[src/rtl/keypad_pkg.sv]
// keypad_pkg: shared keypad geometry, scanner states and column rotate helper
package keypad_pkg;
  localparam int ROWS = 4;
  localparam int COLS = 4;
  localparam logic [3:0] COL_IDLE_N = 4'b1111;
  typedef logic [1:0] state_t;
  localparam state_t SCAN     = 2'd0;
  localparam state_t DEBOUNCE = 2'd1;
  localparam state_t HELD     = 2'd2;
  function automatic logic [COLS-1:0] rotl(input logic [COLS-1:0] v);
    return {v[COLS-2:0], v[COLS-1]};
  endfunction
endpackage

[src/rtl/scan_tick_gen.sv]
// scan_tick_gen: free-running divider, one-cycle tick every SCAN_DIV clocks
module scan_tick_gen #(
  parameter int SCAN_DIV = 250000
) (
  input  logic clock,
  input  logic reset_n,
  output logic tick
);
  localparam int W = $clog2(SCAN_DIV);
  logic [W-1:0] count;
  assign tick = count == W'(SCAN_DIV - 1);
  always_ff @(posedge clock or negedge reset_n) begin
    if (!reset_n) count <= '0;
    else count <= tick ? '0 : count + 1'b1;
  end
endmodule

[src/rtl/keypad_scanner.sv]
// keypad_scanner: 4x4 matrix keypad column driver, row debouncer and key-code strobe
module keypad_scanner
  import keypad_pkg::*;
#(
  parameter int SCAN_DIV     = 250000,
  parameter int STABLE_TICKS = 3
) (
  input  logic            clock,
  input  logic            reset_n,
  input  logic [ROWS-1:0] row_n,
  output logic [COLS-1:0] col_n,
  output logic [3:0]      key_code,
  output logic            key_valid,
  output logic            key_held
);
  localparam int CW = $clog2(STABLE_TICKS + 1);
  localparam logic [CW-1:0] LAST = CW'(STABLE_TICKS - 1);
  logic [ROWS-1:0] row_meta, rows_s;
  logic tick, rows_idle;
  logic [1:0] col, cand_row, sel_row;
  logic [CW-1:0] streak;
  state_t state;
  scan_tick_gen #(.SCAN_DIV(SCAN_DIV)) u_tick (.clock(clock), .reset_n(reset_n), .tick(tick));
  always_comb begin
    rows_idle = rows_s == COL_IDLE_N;
    sel_row = !rows_s[0] ? 2'd0 : !rows_s[1] ? 2'd1 : !rows_s[2] ? 2'd2 : 2'd3;
  end
  // streak counts matching ticks in DEBOUNCE and idle ticks in HELD
  always_ff @(posedge clock or negedge reset_n) begin
    if (!reset_n) begin
      row_meta  <= COL_IDLE_N;
      rows_s    <= COL_IDLE_N;
      col_n     <= 4'b1110;
      col       <= '0;
      cand_row  <= '0;
      streak    <= '0;
      key_code  <= '0;
      key_valid <= 1'b0;
      key_held  <= 1'b0;
      state     <= SCAN;
    end else begin
      row_meta  <= row_n;
      rows_s    <= row_meta;
      key_valid <= 1'b0;
      if (tick) begin
        case (state)
          SCAN:
            if (rows_idle) begin
              col   <= col + 2'd1;
              col_n <= rotl(col_n);
            end else begin
              cand_row <= sel_row;
              streak   <= '0;
              state    <= DEBOUNCE;
            end
          DEBOUNCE:
            if (!rows_idle && sel_row == cand_row) begin
              if (streak == LAST) begin
                key_code  <= {cand_row, col};
                key_valid <= 1'b1;
                key_held  <= 1'b1;
                streak    <= '0;
                state     <= HELD;
              end else streak <= streak + 1'b1;
            end else state <= SCAN;
          HELD:
            if (!rows_idle) streak <= '0;
            else if (streak == LAST) begin
              key_held <= 1'b0;
              col      <= col + 2'd1;
              col_n    <= rotl(col_n);
              state    <= SCAN;
            end else streak <= streak + 1'b1;
          default: state <= SCAN;
        endcase
      end
    end
  end
endmodule
[config.mk]
export PLATFORM = ihp-sg13g2
export DESIGN_NAME = keypad_scanner
export DESIGN_NICKNAME = d
export VERILOG_FILES = /design/src/rtl/keypad_pkg.sv /design/src/rtl/scan_tick_gen.sv /design/src/rtl/keypad_scanner.sv
export SDC_FILE = /design/constraint.sdc
export NUM_CORES = 1
export LEC_CHECK = 0
export BUFFER_PORTS_ARGS = -buffer_cell sg13g2_buf_2
export CAP_MARGIN = 0
export CORE_MARGIN = 20
export CORE_UTILIZATION = 35
export CTS_CLUSTER_SIZE = 8
export DETAILED_ROUTE_END_ITERATION = 10
export PLACE_DENSITY_LB_ADDON = 0.3
export SLEW_MARGIN = 15
export SYNTH_ARGS = -nofsm -noshare
export SYNTH_HDL_FRONTEND = slang
export SYNTH_SLANG_ARGS = --single-unit
export TNS_END_PERCENT = 20
[constraint.sdc]
create_clock -name clock -period 1.8 [get_ports clock]
set_clock_uncertainty 0.1 [all_clocks]
set_input_delay 0.18 -clock clock [delete_from_list [all_inputs] [get_ports clock]]
set_output_delay 0.18 -clock clock [all_outputs]
set_load 0.1 [all_outputs]
[ihp-sg13g2_excerpts/config.mk]
# Excerpt of ihp-sg13g2/config.mk
# The design's config.mk overrides what is set with ?=.
export DONT_USE_CELLS += \
sg13g2_lgcp_1 \
sg13g2_sighold \
sg13g2_slgcp_1 \
sg13g2_dfrbp_2
export IO_PLACER_V ?= Metal2
export IO_PLACER_H ?= Metal3
export MIN_ROUTING_LAYER    ?= Metal2
export MAX_ROUTING_LAYER    ?= Metal5
[ihp-sg13g2_excerpts/tech.lef]
# Excerpt of ihp-sg13g2/lef/sg13g2_tech.lef
LAYER Metal2
  TYPE ROUTING ;
  DIRECTION VERTICAL ;
  PITCH 0.48 ;
  WIDTH 0.20 ;
END Metal2
LAYER Metal3
  TYPE ROUTING ;
  DIRECTION HORIZONTAL ;
  PITCH 0.42 ;
  WIDTH 0.20 ;
END Metal3
LAYER Metal4
  TYPE ROUTING ;
  DIRECTION VERTICAL ;
  PITCH 0.48 ;
  WIDTH 0.20 ;
END Metal4
LAYER Metal5
  TYPE ROUTING ;
  DIRECTION HORIZONTAL ;
  PITCH 0.42 ;
  WIDTH 0.20 ;
END Metal5
# Excerpt of ihp-sg13g2/lef/sg13g2_stdcell.lef
SITE CoreSite
  CLASS CORE ;
  SIZE 0.48 BY 3.78 ;
END CoreSite
[ihp-sg13g2_excerpts/setRC.tcl]
# Excerpt of ihp-sg13g2/setRC.tcl
# kohm/um and pF/um, for estimates until the routed wires are extracted.
set_layer_rc -layer Metal2 -resistance 2.53519E-03 -capacitance 1.69121E-04
set_layer_rc -layer Metal3 -resistance 1.54329E-03 -capacitance 1.82832E-04
set_layer_rc -layer Metal4 -resistance 6.31424E-04 -capacitance 1.66454E-04
set_layer_rc -layer Metal5 -resistance 6.84051E-04 -capacitance 8.57431E-05
set_wire_rc -signal -resistance 2.07259E-03 -capacitance 1.73072E-04
set_wire_rc -clock -resistance 2.48603E-03 -capacitance 1.44812E-04
[ihp-sg13g2_excerpts/cells.lib]
/* Parts of the Liberty data used for synthesis and timing (excerpt, values as in the source). It
   holds, for a selection of cell families, the type with the most total area after synthesis (run
   1). Some cells of the worst setup path after synthesis (run 1) are included. Some of that path's
   arcs have their delay table, with only the index points near the path's slews and loads. Where
   several tables fit an arc's edges, the slowest sets its delay; tables that set no delay on this
   path are left out. Other cells, attributes and tables are omitted. */
/* ihp-sg13g2/lib/sg13g2_stdcell_typ_1p20V_25C.lib */
library (sg13g2_stdcell_typ_1p20V_25C) {
  delay_model : table_lookup;
  capacitive_load_unit (1,pf);
  leakage_power_unit : "1pW";
  time_unit : "1ns";
  voltage_unit : "1V";
  nom_temperature : 25;
  nom_voltage : 1.2;
  operating_conditions (sg13g2_stdcell_typ_1p20V_25C) {
    process : 1;
    temperature : 25;
    voltage : 1.2;
  }
  lu_table_template (TIMING_DELAY_7x7ds1) {
    variable_1 : input_net_transition;
    variable_2 : total_output_net_capacitance;
  }
  cell (sg13g2_dfrbpq_1) {
    area : 48.9888;
    cell_leakage_power : 510.516;
    pin (Q) {
      direction : "output";
      function : "IQ";
      timing () {
        related_pin : "CLK";
        timing_sense : non_unate;
        timing_type : rising_edge;
        cell_rise (TIMING_DELAY_7x7ds1) {
          index_1 ("0.0186, 0.0966");
          index_2 ("0.001, 0.0234");
          values ( \
            "0.156312, 0.221556", \
            "0.193883, 0.259702" \
          );
        }
      }
    }
    pin (CLK) {
      direction : "input";
      capacitance : 0.00276968;
    }
    pin (D) {
      direction : "input";
      capacitance : 0.00141962;
    }
    pin (RESET_B) {
      direction : "input";
      capacitance : 0.00508666;
    }
    ff (IQ,IQN) {
      clear : "RESET_B'";
      clocked_on : "CLK";
      next_state : "D";
    }
  }
  cell (sg13g2_mux2_1) {
    area : 18.144;
    cell_leakage_power : 246.339;
    pin (X) {
      direction : "output";
      function : "(!S*A0)+(S*A1)";
      timing () {
        related_pin : "S";
        timing_sense : negative_unate;
        timing_type : combinational;
        when : "(A0 * !A1)";
        cell_fall (TIMING_DELAY_7x7ds1) {
          index_1 ("0.0966, 0.174, 0.3294");
          index_2 ("0.001, 0.0234, 0.039");
          values ( \
            "0.171992, 0.237997, 0.274246", \
            "0.193266, 0.259153, 0.295551", \
            "0.223782, 0.289763, 0.326061" \
          );
        }
      }
    }
    pin (A0) {
      direction : "input";
      capacitance : 0.00278055;
    }
    pin (A1) {
      direction : "input";
      capacitance : 0.00288461;
    }
    pin (S) {
      direction : "input";
      capacitance : 0.00505031;
    }
  }
  cell (sg13g2_nand4_1) {
    area : 10.8864;
    pin (Y) {
      direction : "output";
      function : "!(A*B*C*D)";
      timing () {
        related_pin : "D";
        timing_sense : negative_unate;
        timing_type : combinational;
        cell_fall (TIMING_DELAY_7x7ds1) {
          index_1 ("0.0186, 0.0966");
          index_2 ("0.001, 0.0234");
          values ( \
            "0.0829563, 0.26089", \
            "0.108794, 0.289985" \
          );
        }
      }
    }
    pin (A) {
      direction : "input";
      capacitance : 0.00287103;
    }
    pin (B) {
      direction : "input";
      capacitance : 0.00301034;
    }
    pin (C) {
      direction : "input";
      capacitance : 0.00302907;
    }
    pin (D) {
      direction : "input";
      capacitance : 0.00299934;
    }
  }
  cell (sg13g2_nor2_1) {
    area : 7.2576;
    pin (Y) {
      direction : "output";
      function : "!(A+B)";
      timing () {
        related_pin : "B";
        timing_sense : negative_unate;
        timing_type : combinational;
        cell_rise (TIMING_DELAY_7x7ds1) {
          index_1 ("0.174, 0.3294");
          index_2 ("0.001, 0.0234, 0.039");
          values ( \
            "0.0706742, 0.236449, 0.327929", \
            "0.0875366, 0.294866, 0.395804" \
          );
        }
      }
    }
    pin (A) {
      direction : "input";
      capacitance : 0.00304068;
    }
    pin (B) {
      direction : "input";
      capacitance : 0.00291906;
    }
  }
  cell (sg13g2_nor4_2) {
    area : 21.7728;
    pin (Y) {
      direction : "output";
      function : "!(A+B+C+D)";
      timing () {
        related_pin : "B";
        timing_sense : negative_unate;
        timing_type : combinational;
        cell_rise (TIMING_DELAY_7x7ds1) {
          index_1 ("0.0186, 0.0966, 0.174");
          index_2 ("0.001, 0.0468");
          values ( \
            "0.106402, 0.381209", \
            "0.131772, 0.407908", \
            "0.148284, 0.429142" \
          );
        }
      }
    }
    pin (A) {
      direction : "input";
      capacitance : 0.00575888;
    }
    pin (B) {
      direction : "input";
      capacitance : 0.00571716;
    }
    pin (C) {
      direction : "input";
      capacitance : 0.00567206;
    }
    pin (D) {
      direction : "input";
      capacitance : 0.00553397;
    }
  }
  cell (sg13g2_xnor2_1) {
    area : 14.5152;
    cell_leakage_power : 194.767;
    pin (Y) {
      direction : "output";
      function : "!(A^B)";
    }
    pin (A) {
      direction : "input";
      capacitance : 0.00562179;
    }
    pin (B) {
      direction : "input";
      capacitance : 0.00508831;
    }
  }
}
### Use of the excerpt's cells after synthesis (run 1)

Cells by type
* dfrbpq_1: number 44, area 2155.5 µm²
* mux2_1: number 13, area 235.9 µm²
* xnor2_1: number 12, area 174.2 µm²
* nand4_1: number 6, area 65.3 µm²
* nor2_1: number 9, area 65.3 µm²
* nor4_2: number 1, area 21.8 µm²
* other types (20): number 89, area 785.6 µm²
* total: number 174, area 3503.6 µm²

### Slew, load and delay along the worst setup path after synthesis (run 1)

OpenSTA, ideal clock, no wires.

* path type: reg2reg
* clock arrival at the launching flip-flop: 0.0000 ns

Arcs
* dfrbpq_1: pins CLK -> Q, edges rise -> rise, input transition 0.0000 ns, fanout 6, load 0.0200 pF, arc delay 0.2026 ns
* nand4_1: pins D -> Y, edges rise -> fall, input transition 0.0901 ns, fanout 2, load 0.0088 pF, arc delay 0.1697 ns
* nor4_2: pins B -> Y, edges fall -> rise, input transition 0.1369 ns, fanout 6, load 0.0206 pF, arc delay 0.2596 ns
* nand4_1: pins B -> Y, edges rise -> fall, input transition 0.2350 ns, fanout 6, load 0.0188 pF, arc delay 0.2910 ns
* nor2_1: pins B -> Y, edges fall -> rise, input transition 0.2533 ns, fanout 1, load 0.0051 pF, arc delay 0.1135 ns
* mux2_1: pins S -> X, edges rise -> fall, input transition 0.0981 ns, fanout 1, load 0.0014 pF, arc delay 0.1737 ns

* arrival time: 1.2100 ns
* data required time: 1.5782 ns
* setup slack: 0.3682 ns

==> results of run 1 <==
[cells in the final DEF (no fill, tap or decap)]
cell type	synthesis	final
dfrbpq_1	44	44
inv_1	21	25
buf_2	0	16
mux2_1	13	13
xnor2_1	12	12
nand2_1	11	11
buf_1	5	10
nor2_1	9	9
buf_4	0	9
nor4_1	8	8
o21ai_1	7	7
nand4_1	6	6
and2_1	6	6
nand3_1	6	6
a21oi_1	5	5
xor2_1	5	5
dlygate4sd3_1	0	4
or3_1	3	3
and4_1	2	2
nand2b_1	2	2
nor4_2	1	1
and3_1	1	1
or4_1	1	1
nor2b_1	1	1
nor3_1	1	1
a221oi_1	1	1
or2_1	1	1
a22oi_1	1	1
a21o_1	1	1
[report_power, final]
part	internal, W	total (W)	switching [W]
registers	0.00131	0.00131	0.00000242
logic	0.0000143	0.0000332	0.0000189
clock network	0.000190	0.000406	0.000216
[worst max-delay path by stage]
| stage | startpoint | to | slack, ns | depth (start not counted) |
|---|---|---|---|---|
| 2_1_floorplan | u_tick.count[0]$_DFF_PN0_ | u_tick.count[17]$_DFF_PN0_ | 0.37 | 5 |
| 3_3_place_gp | u_tick.count[15]$_DFF_PN0_ | key_code[2]$_DFFE_PN0P_ | 0.34 | 6 |
| 3_5_place_dp | u_tick.count[15]$_DFF_PN0_ | cand_row[0]$_DFFE_PN0P_ | 0.30 | 5 |
| 4_1_cts | u_tick.count[15]$_DFF_PN0_ | cand_row[0]$_DFFE_PN0P_ | 0.29 | 5 |
| 5_1_grt | u_tick.count[15]$_DFF_PN0_ | cand_row[0]$_DFFE_PN0P_ | 0.11 | 5 |
| 6_report | u_tick.count[15]$_DFF_PN0_ | cand_row[0]$_DFFE_PN0P_ | 0.32 | 5 |
[metrics by stage]
step	hold slack (ns)	power (W)	util, %
after CTS	0.0848	0.00178	41.4
after global routing	0.0837	0.00182	41.4
after detailed placement	0.0853	0.00136	39.1
final	0.0893	0.00175	41.4
after floorplan	0.0836	0.00134	-
after global placement	0.0837	0.00136	39.1
[critical path, cell delays in order, from the launching register on]
cell and delay [ns]:
dfrbpq_1 0.22, nand3_1 0.12, nor4_1 0.18, nand4_1 0.22
nor4_1 0.31, mux2_1 0.22
[flip-flops by register name (all words and copies together) (netlist names)]
signal and cells:
cand_row 2, col 2, col_n 4, key_code 4, key_held 1, key_valid 1
row_meta 4, rows_s 4, state 2, streak 2, u_tick.count 18
[cell families after synthesis]
kind of cell	Yosys count	share of synthesized area, %
compound gates	15	4.19
xor+xnor	17	7.04
buf+inv	26	4.30
flops	44	61.5
mux	13	6.73
simple gates	59	16.2
[repair_timing]
item,CTS,global route
hold buffers,4,0
gates resized for setup,0,0
endpoints found under the hold margin,4,0
[per-layer routing]
metal	up-vias	global-route usage (%)
Metal5	-	0
Metal4	0	0
Metal3	4	5.83
Metal2	558	9.69
Metal1	701	-
[cell type report]
class | count | area, µm²
clock buffer | 9 | 131
clock inverter | 4 | 21.8
fill | 576 | 5530
multi-input combinational | 104 | 1200
inverter | 21 | 114
timing repair buffer | 30 | 283
sequential | 44 | 2160
==> results.yml, run 1 <==
critical_path:
  r2r_slack_ns: 0.32
  r2r-start: "u_tick.count[15]$_DFF_PN0_"
  r2r_cells: 5
  crit_path_end_kind: "flop"
  timing.rr.end: "cand_row[0]$_DFFE_PN0P_"
  cp-start-kind: "flop"
  critPathMaxFanout: 4
  crit_type: "reg -> reg"
  worstPathRequired_ns: 1.82
  arrival_ns: 1.50
detailed_routing:
  drtIter0Drc: 46
  wl_metal2_mm: 2.64
  drtAntennaViolNets: 0
  vias: 1263
  drcViolationCount: 0
  wl_per_cell_um: 22.8
  top_layer: "Metal4"
  wl_metal4_um: 34
  dr.pass1.iters: 4
  wl_metal3_mm: 2.16
  vias_per_cell: 5.96
  wirelength_mm: 4.83
pwr:
  p_leak_nw: 363
  power_density_nw_per_um2: 449
  ir_drop_mv: 2.53
die:
  num_rows: 25
  start_util_pct: 37.1
  io-pin-count: 16
  die-width_um: 140
  die_height_um: 140
  core-area_um2: 9430
  taps: 0
  die_area_um2: 19600
place:
  io_buffers: 15
  place_congestion: 0.471
  dp.cells: 195
  dp_slack_ns: 0.301
  dpl.hpwl_mm: 3.53
  dpl_cell_area_um2: 3690
yosys:
  synth_warnings: 1
  synth_most_common_cell: "dfrbpq_1"
  synth_common_cells: "dfrbpq_1 (44), inv_1 (21), mux2_1 (13), xnor2_1 (12), nand2_1 (11)"
  ys.flop_type: "dfrbpq_1"
  yosysTopAreaCell: "dfrbpq_1"
  yosysSeqAreaShare_pct: 61.5
  synth_area_per_cell_um2: 20.1
  synth_seq_cells: 44
  synth_area_leaders: "dfrbpq_1 (62%), mux2_1 (6.7%), xnor2_1 (5.0%)"
  synth_area_um2: 3500
  synth_nets: 180
  synth_top_area_share_pct: 61.5
  netlist-cell-type-count: 26
  syn_inst: 174
final_layout:
  nNetsFinal: 216
  finalNonFillerCells: 212
  area_growth_pct: 11.4
  antenna_cells: 0
  drive_gt1_share_pct: 12.3
  final_area_um2: 3900
cts:
  clockBufferDepth: 2
  tritoncts: "built"
  cts_max_level: 3
  clkLatencyLatePin_ns: 0.23
  clk_pin_slew_worst_paths_ns: 0.05
  cts_root_buffer: "buf_4"
  cts_sinks: 44
  cts_setup_buffers: 0
  cts_made_buffers: 9
sta:
  finalMaxSlewViolations: 0
  fmax_mhz: 674
  grt_setup_unrepaired: "no"
  tns_ns: 0
  period_minus_slack_ns: 1.48
  setup_viol_count_final: 0
  hold_viol: 0
  drv_fanout: 0
  relSlewSlack_pct: 88.2
  finalCritPeriodShare_pct: 82.5
  setup_ws_ns: 0.316
  tightest_slew_ns: 0.295
grt:
  grt_util_all_layers_pct: 3.76
  grt_pass1_vias: 1297
  grt_max_degree: 9
  grt_pass1_wl_mm: 7.97
  overflow: 0
  antenna_found_initial: 0
job:
  maxCapViolations: 0
hold_path:
  hold_path.class: "in -> async"
run_status:
  status: "completed"
Note: power is estimated with default switching activity, not from simulation.
==> run 2: changes to the inputs <==
clock period = 1.37 ns   (was 1.8 ns; I/O delays follow)
==> run 2 against run 1 <==
Effect of this change:
- routed wire length decreased by 1.8%
- worst hold slack got worse by 0.047 ns
- sequential share of layout area down 3.2 points
- first-iteration DRC count stayed put
- cell count rose by 12%
- non-clock buffer count grew 25
- worst setup slack got worse by 0.28 ns
- combinational power is 45% higher
- utilization increased by 2.7 points
- via count rose by 2.5%
- power is 31% higher
- critical path type unchanged
- highest routed layer unchanged
==> results.yml, run 2 (synthesis results as in run 1) <==
grt:
  antenna_found_initial: 0
  grt_pass1_wl_mm: 7.60
  grt_util_all_layers_pct: 3.58
  grt_max_degree: 9
  grt_pass1_vias: 1356
  overflow: 0
detailed_routing:
  wl_per_cell_um: 20.0
  vias: 1295
  dr.pass1.iters: 4
  vias_per_cell: 5.46
  wirelength_mm: 4.75
  drtAntennaViolNets: 0
  drtIter0Drc: 46
  wl_metal3_mm: 2.05
  drcViolationCount: 0
  wl_metal4_um: 36
  wl_metal2_mm: 2.66
pwr:
  power_density_nw_per_um2: 554
  finalPower_w: 0.00230
  p_leak_nw: 347
  ir_drop_mv: 7.40
die:
  num_rows: 25
  taps: 0
  start_util_pct: 37.1
  core-area_um2: 9430
  die_area_um2: 19600
  io-pin-count: 16
  die-width_um: 140
  die_height_um: 140
sta:
  hold_viol: 0
  period_minus_slack_ns: 1.33
  setup_viol_count_final: 0
  fmax_mhz: 751
  finalMaxSlewViolations: 0
  tightest_slew_ns: 0.261
  grt_setup_unrepaired: "yes"
  setup_ws_ns: 0.0378
  drv_fanout: 0
  relSlewSlack_pct: 89.6
  finalCritPeriodShare_pct: 97.2
  tns_ns: 0
final_layout:
  final_cell_mix: "dfrbpq_1 (41), buf_1 (30), inv_1 (25)"
  layout_commonest_cell: "dfrbpq_1"
  final_area_um2: 4150
  num-fill-cells: 576
  antenna_cells: 0
  nNetsFinal: 241
  area_growth_pct: 18.5
  largest_reg_flops: 18
  regMostFlops: "u_tick.count"
  drive_gt1_share_pct: 16.9
critical_path:
  worstPathRequired_ns: 1.39
  crit_type: "reg -> reg"
  r2r-start: "rows_s[1]$_DFF_PN1_"
  critPathMaxFanout: 3
  cpMostUsedCell: "mux2_1"
  crit_start: "rows_s[1]$_DFF_PN1_"
  crit_path_end_kind: "flop"
  slowest_delay_ns: 0.24
  path_cells: "nor2_2 -> mux2_1 -> or4_1 -> a221oi_1 -> mux2_1"
  cp-start-kind: "flop"
  crit_path_top_delay_cell: "a221oi_1"
  arrival_ns: 1.35
cts:
  tritoncts: "built"
  clockBufferDepth: 2
  clk_pin_slew_worst_paths_ns: 0.04
  cts_root_buffer: "buf_4"
  clkLatencyLatePin_ns: 0.23
  cts_sinks: 44
  cts_made_buffers: 9
  cts_max_level: 3
place:
  io_buffers: 15
  dpl_cell_area_um2: 3850
  place_congestion: 0.474
  dp_slack_ns: -0.0377
  dpl.hpwl_mm: 3.56
job:
  maxCapViolations: 0
run_status:
  status: "completed"
hold_path:
  hold_path.class: "in -> async"
-- run 2: cell types whose count changed in the layout (fill, tap and decap cells not counted), sizes merged --
| cell | before | now |
|---|---|---|
| buf | 35 | 60 |
-- run 2: power breakdown --
| part | internal, W | switching [W] |
|---|---|---|
| sequential | 0.00172 | 0.00000306 |
| clock | 0.000250 | 0.000275 |
| combinational | 0.0000223 | 0.0000258 |
-- run 2: path summary, 6_finish.rpt --
| kind | endpoint | slack (ns) | cells past startpoint |
|---|---|---|---|
| min | key_code[2]$_DFFE_PN0P_ | 0.04 | 1 |
| max reg2reg | streak[0]$_DFFE_PN0P_ | 0.04 | 5 |
| min reg2reg | rows_s[2]$_DFF_PN1_ | 0.09 | 0 |
| max in group asynchronous | u_tick.count[4]$_DFF_PN0_ | 0.72 | 3 |
| max | streak[0]$_DFFE_PN0P_ | 0.04 | 5 |
| min in group clock | rows_s[2]$_DFF_PN1_ | 0.09 | 0 |
-- run 2: per-stage QoR --
stage	utilization, %	hold slack (ns)	std cells
floorplan	-	0.0836	174
global placement	40.8	0.0844	216
CTS	43.3	0.0336	235
global route	44.0	0.0257	237
detailed placement	40.8	0.0842	216
finish	44.0	0.0420	237
-- run 2: per-layer routing --
layer   track usage, %  vias to the layer above  share of wire [%]
Metal5               0                        -                  0
Metal3            5.71                        6                 43
Metal1               -                      752                  -
Metal4               0                        0               0.76
Metal2            9.00                      537                 56
-- run 2: worst max-delay path: cells and delay by family, from the launching register on --
kind | cells | cell delay (ns)
mux | 2 | 0.39
compound gates | 1 | 0.24
simple gates | 2 | 0.30
flops | 1 | 0.19
-- run 2: layout make-up --
| cell class | instances | area [µm²] | share of cell area (%) |
|---|---|---|---|
| clock buffer | 9 | 131 | 3.15 |
| inverter | 21 | 114 | 2.75 |
| timing repair buffer | 55 | 479 | 11.5 |
| multi-input combinational | 104 | 1250 | 30.0 |
| clock inverter | 4 | 21.8 | 0.524 |
| sequential | 44 | 2160 | 52.0 |
-- run 2: repair_timing --
action / CTS / global route
setup buffers: 2 / 2
endpoints found under the setup margin: 2 / 21
hold buffers: 4 / 0
cloned: 0 / 0
pin swaps: 3 / 5
gates resized for setup: 1 / 11
endpoints found under the hold margin: 4 / 0
==> run 3: changes to the inputs <==
ABC_AREA = 1   (was unset)
==> run 3 against run 2 <==
Effect of this change:
- the flow now finishes with violations (setup timing)
- die area is the same
- area after synthesis unchanged
- combinational power down 6.4%
- non-clock buffer count rose by 9
- utilization increased by 1.7 points
- critical path type unchanged
- critical endpoint is now u_tick.count[14]$_DFF_PN0_
- largest power group unchanged
- highest routed layer unchanged
==> results.yml, run 3 <==
run_status:
  status: "finished with violations"
  violations: "setup timing"
die:
  die_height_um: 140
  die-width_um: 140
  io-pin-count: 16
  num_rows: 25
  start_util_pct: 37.1
  die_area_um2: 19600
  taps: 0
  core-area_um2: 9430
place:
  dp.cells: 231
  dpl_cell_area_um2: 3840
  io_buffers: 15
  dpl.hpwl_mm: 3.65
  place_congestion: 0.472
pwr:
  p_sw_w: 0.000300
  ir_drop_mv: 3.00
  internal_power_w: 0.00200
  p_seq_share_pct: 75.3
  finalPower_w: 0.00230
  power_density_nw_per_um2: 532
  clockPowerShare_pct: 22.7
  switching_share_pct: 13.0
  p_comb_share_pct: 2.0
  p_leak_nw: 337
critical_path:
  worstPathRequired_ns: 1.37
  r2r_cells: 10
  r2r_slack_ns: -0.03
  crit_start: "u_tick.count[0]$_DFF_PN0_"
  crit_type: "reg -> reg"
  timing.rr.end: "u_tick.count[14]$_DFF_PN0_"
  cp_num_buf_inv: 3
  cp-start-kind: "flop"
  crit_path_end_kind: "flop"
  crit_family: "simple AND/OR/NAND/NOR gates"
  arrival_ns: 1.41
  critPathMaxFanout: 2
  slowest_delay_ns: 0.19
  path_cells: "nand2_2 -> nor3_2 -> nand4_1 -> nor3_2 -> nand4_1 -> buf_2 -> buf_8 -> inv_4 -> a21oi_2 -> nor3_2"
  crit_path_top_delay_cell: "dfrbpq_2"
  r2r-start: "u_tick.count[0]$_DFF_PN0_"
  cpMostUsedCell: "nor3_2"
yosys:
  synth_common_cells: "dfrbpq_1 (44), inv_1 (29), nor2_1 (22), nand2_1 (15), a21oi_1 (13)"
  ys.flop_type: "dfrbpq_1"
  yosysTopAreaCell: "dfrbpq_1"
  synth_area_leaders: "dfrbpq_1 (62%), nor2_1 (4.6%), inv_1 (4.5%)"
  synth_nets: 196
  synth_seq_cells: 44
  synth_top_area_share_pct: 61.5
  syn_inst: 190
  synth_most_common_cell: "dfrbpq_1"
  synth_area_um2: 3500
  synth_warnings: 1
  netlist-cell-type-count: 26
  yosysSeqAreaShare_pct: 61.5
  synth_area_per_cell_um2: 18.4
detailed_routing:
  drtIter0Drc: 71
  wirelength_mm: 5.19
  vias_per_cell: 5.62
  vias: 1494
  drcViolationCount: 0
  top_layer: "Metal4"
  drtAntennaViolNets: 0
  wl_metal4_um: 84
  wl_metal2_mm: 2.76
  dr.pass1.iters: 4
  wl_per_cell_um: 19.5
  wl_metal3_mm: 2.35
grt:
  antenna_found_initial: 0
  overflow: 0
  grt_pass1_wl_mm: 8.10
  grt_pass1_vias: 1458
  grt_util_all_layers_pct: 3.75
  grt_max_degree: 9
final_layout:
  num-fill-cells: 578
  area_growth_pct: 23.1
  layout_commonest_cell: "dfrbpq_1"
  antenna_cells: 0
  largest_reg_flops: 18
  final_area_um2: 4310
  seq_area_um2: 2170
  finalNonFillerCells: 266
  regMostFlops: "u_tick.count"
  multi_input_area_um2: 1260
  drive_gt1_share_pct: 24.4
  final_cell_mix: "dfrbpq_1 (38), buf_1 (34), inv_1 (28)"
  nNetsFinal: 270
cts:
  cts_max_level: 3
  tritoncts: "built"
  clkLatencyLatePin_ns: 0.23
  cts_made_buffers: 9
  cts_root_buffer: "buf_4"
  clk_pin_slew_worst_paths_ns: 0.04
  cts_sinks: 44
  clockBufferDepth: 2
sta:
  fmax_mhz: 712
  whs_ns: 0.0955
  setup_viol_count_final: 8
  hold_viol: 0
  period_minus_slack_ns: 1.40
  finalMaxSlewViolations: 0
  finalCritPeriodShare_pct: 103
  grt_setup_unrepaired: "yes"
  relSlewSlack_pct: 88.7
  tightest_slew_ns: 0.284
  setup_ws_ns: -0.0349
  drv_fanout: 0
hold_path:
  hold_start: "row_meta[2]$_DFF_PN1_"
  hold_path_end: "rows_s[2]$_DFF_PN1_"
  hold_path.class: "reg -> reg"
  hold_depth: 0
job:
  maxCapViolations: 0
==> run 3: timing repair <==
item,4_1_cts,5_1_grt
hold endpoints to repair,5,0
setup buffers,10,7
pin swaps,5,11
hold buffers,5,0
setup endpoints to repair,5,22
gates resized for setup,2,26
==> run 3: logic make-up after synthesis <==
group                     after synthesis  share of synthesized area, %
AOI/OAI and AO/OA                      19                          5.08
muxes                                   6                          3.11
buffers and inverters                  30                          4.71
and+or+nand+nor                        81                          21.4
xor gates and xnor gates               10                          4.14
DFF                                    44                          61.5
==> run 3: power groups by stage <==
stage	Sequential, W	Clock (W)	Combinational [W]
after floorplan	0.00175	0	0.00000753
after global placement	0.00175	0	0.0000349
after detailed placement	0.00175	0	0.0000355
after CTS	0.00172	0.000545	0.0000440
after global routing	0.00173	0.000588	0.0000502
final	0.00173	0.000522	0.0000451
==> run 3: layout make-up <==
class / count / share of cell area, %
Sequential cell: 44 / 50.2
Multi-Input combinational cell: 116 / 29.1
Clock buffer: 9 / 3.03
Inverter: 29 / 3.95
Clock inverter: 4 / 0.505
Timing Repair Buffer: 64 / 13.2
==> run 3: how the worst max path moves through the flow <==
| stage | end | slack (ns) | cells past startpoint |
|---|---|---|---|
| final | u_tick.count[14]$_DFF_PN0_ | -0.03 | 10 |
| after global routing | key_code[3]$_DFFE_PN0P_ | -0.12 | 7 |
| after CTS | u_tick.count[15]$_DFF_PN0_ | -0.04 | 9 |
| after detailed placement | u_tick.count[17]$_DFF_PN0_ | -0.04 | 9 |
| after global placement | streak[1]$_DFFE_PN0P_ | 0.02 | 6 |
| after floorplan | u_tick.count[17]$_DFF_PN0_ | -0.23 | 9 |
==> run 3: metrics by stage <==
step	TNS (ns)	setup slack (ns)	util [%]
2_1_floorplan	-0.696	-0.227	-
3_3_place_gp	0	0.0192	40.7
3_5_place_dp	-0.0386	-0.0386	40.7
4_1_cts	-0.113	-0.0441	44.1
5_1_grt	-1.19	-0.117	45.7
6_report	-0.0847	-0.0349	45.7
==> run 3: layer usage <==
layer | vias up | global-route usage [%]
Metal4 | 0 | 0
Metal1 | 815 | -
Metal2 | 661 | 9.41
Metal5 | - | 0
Metal3 | 18 | 6.01
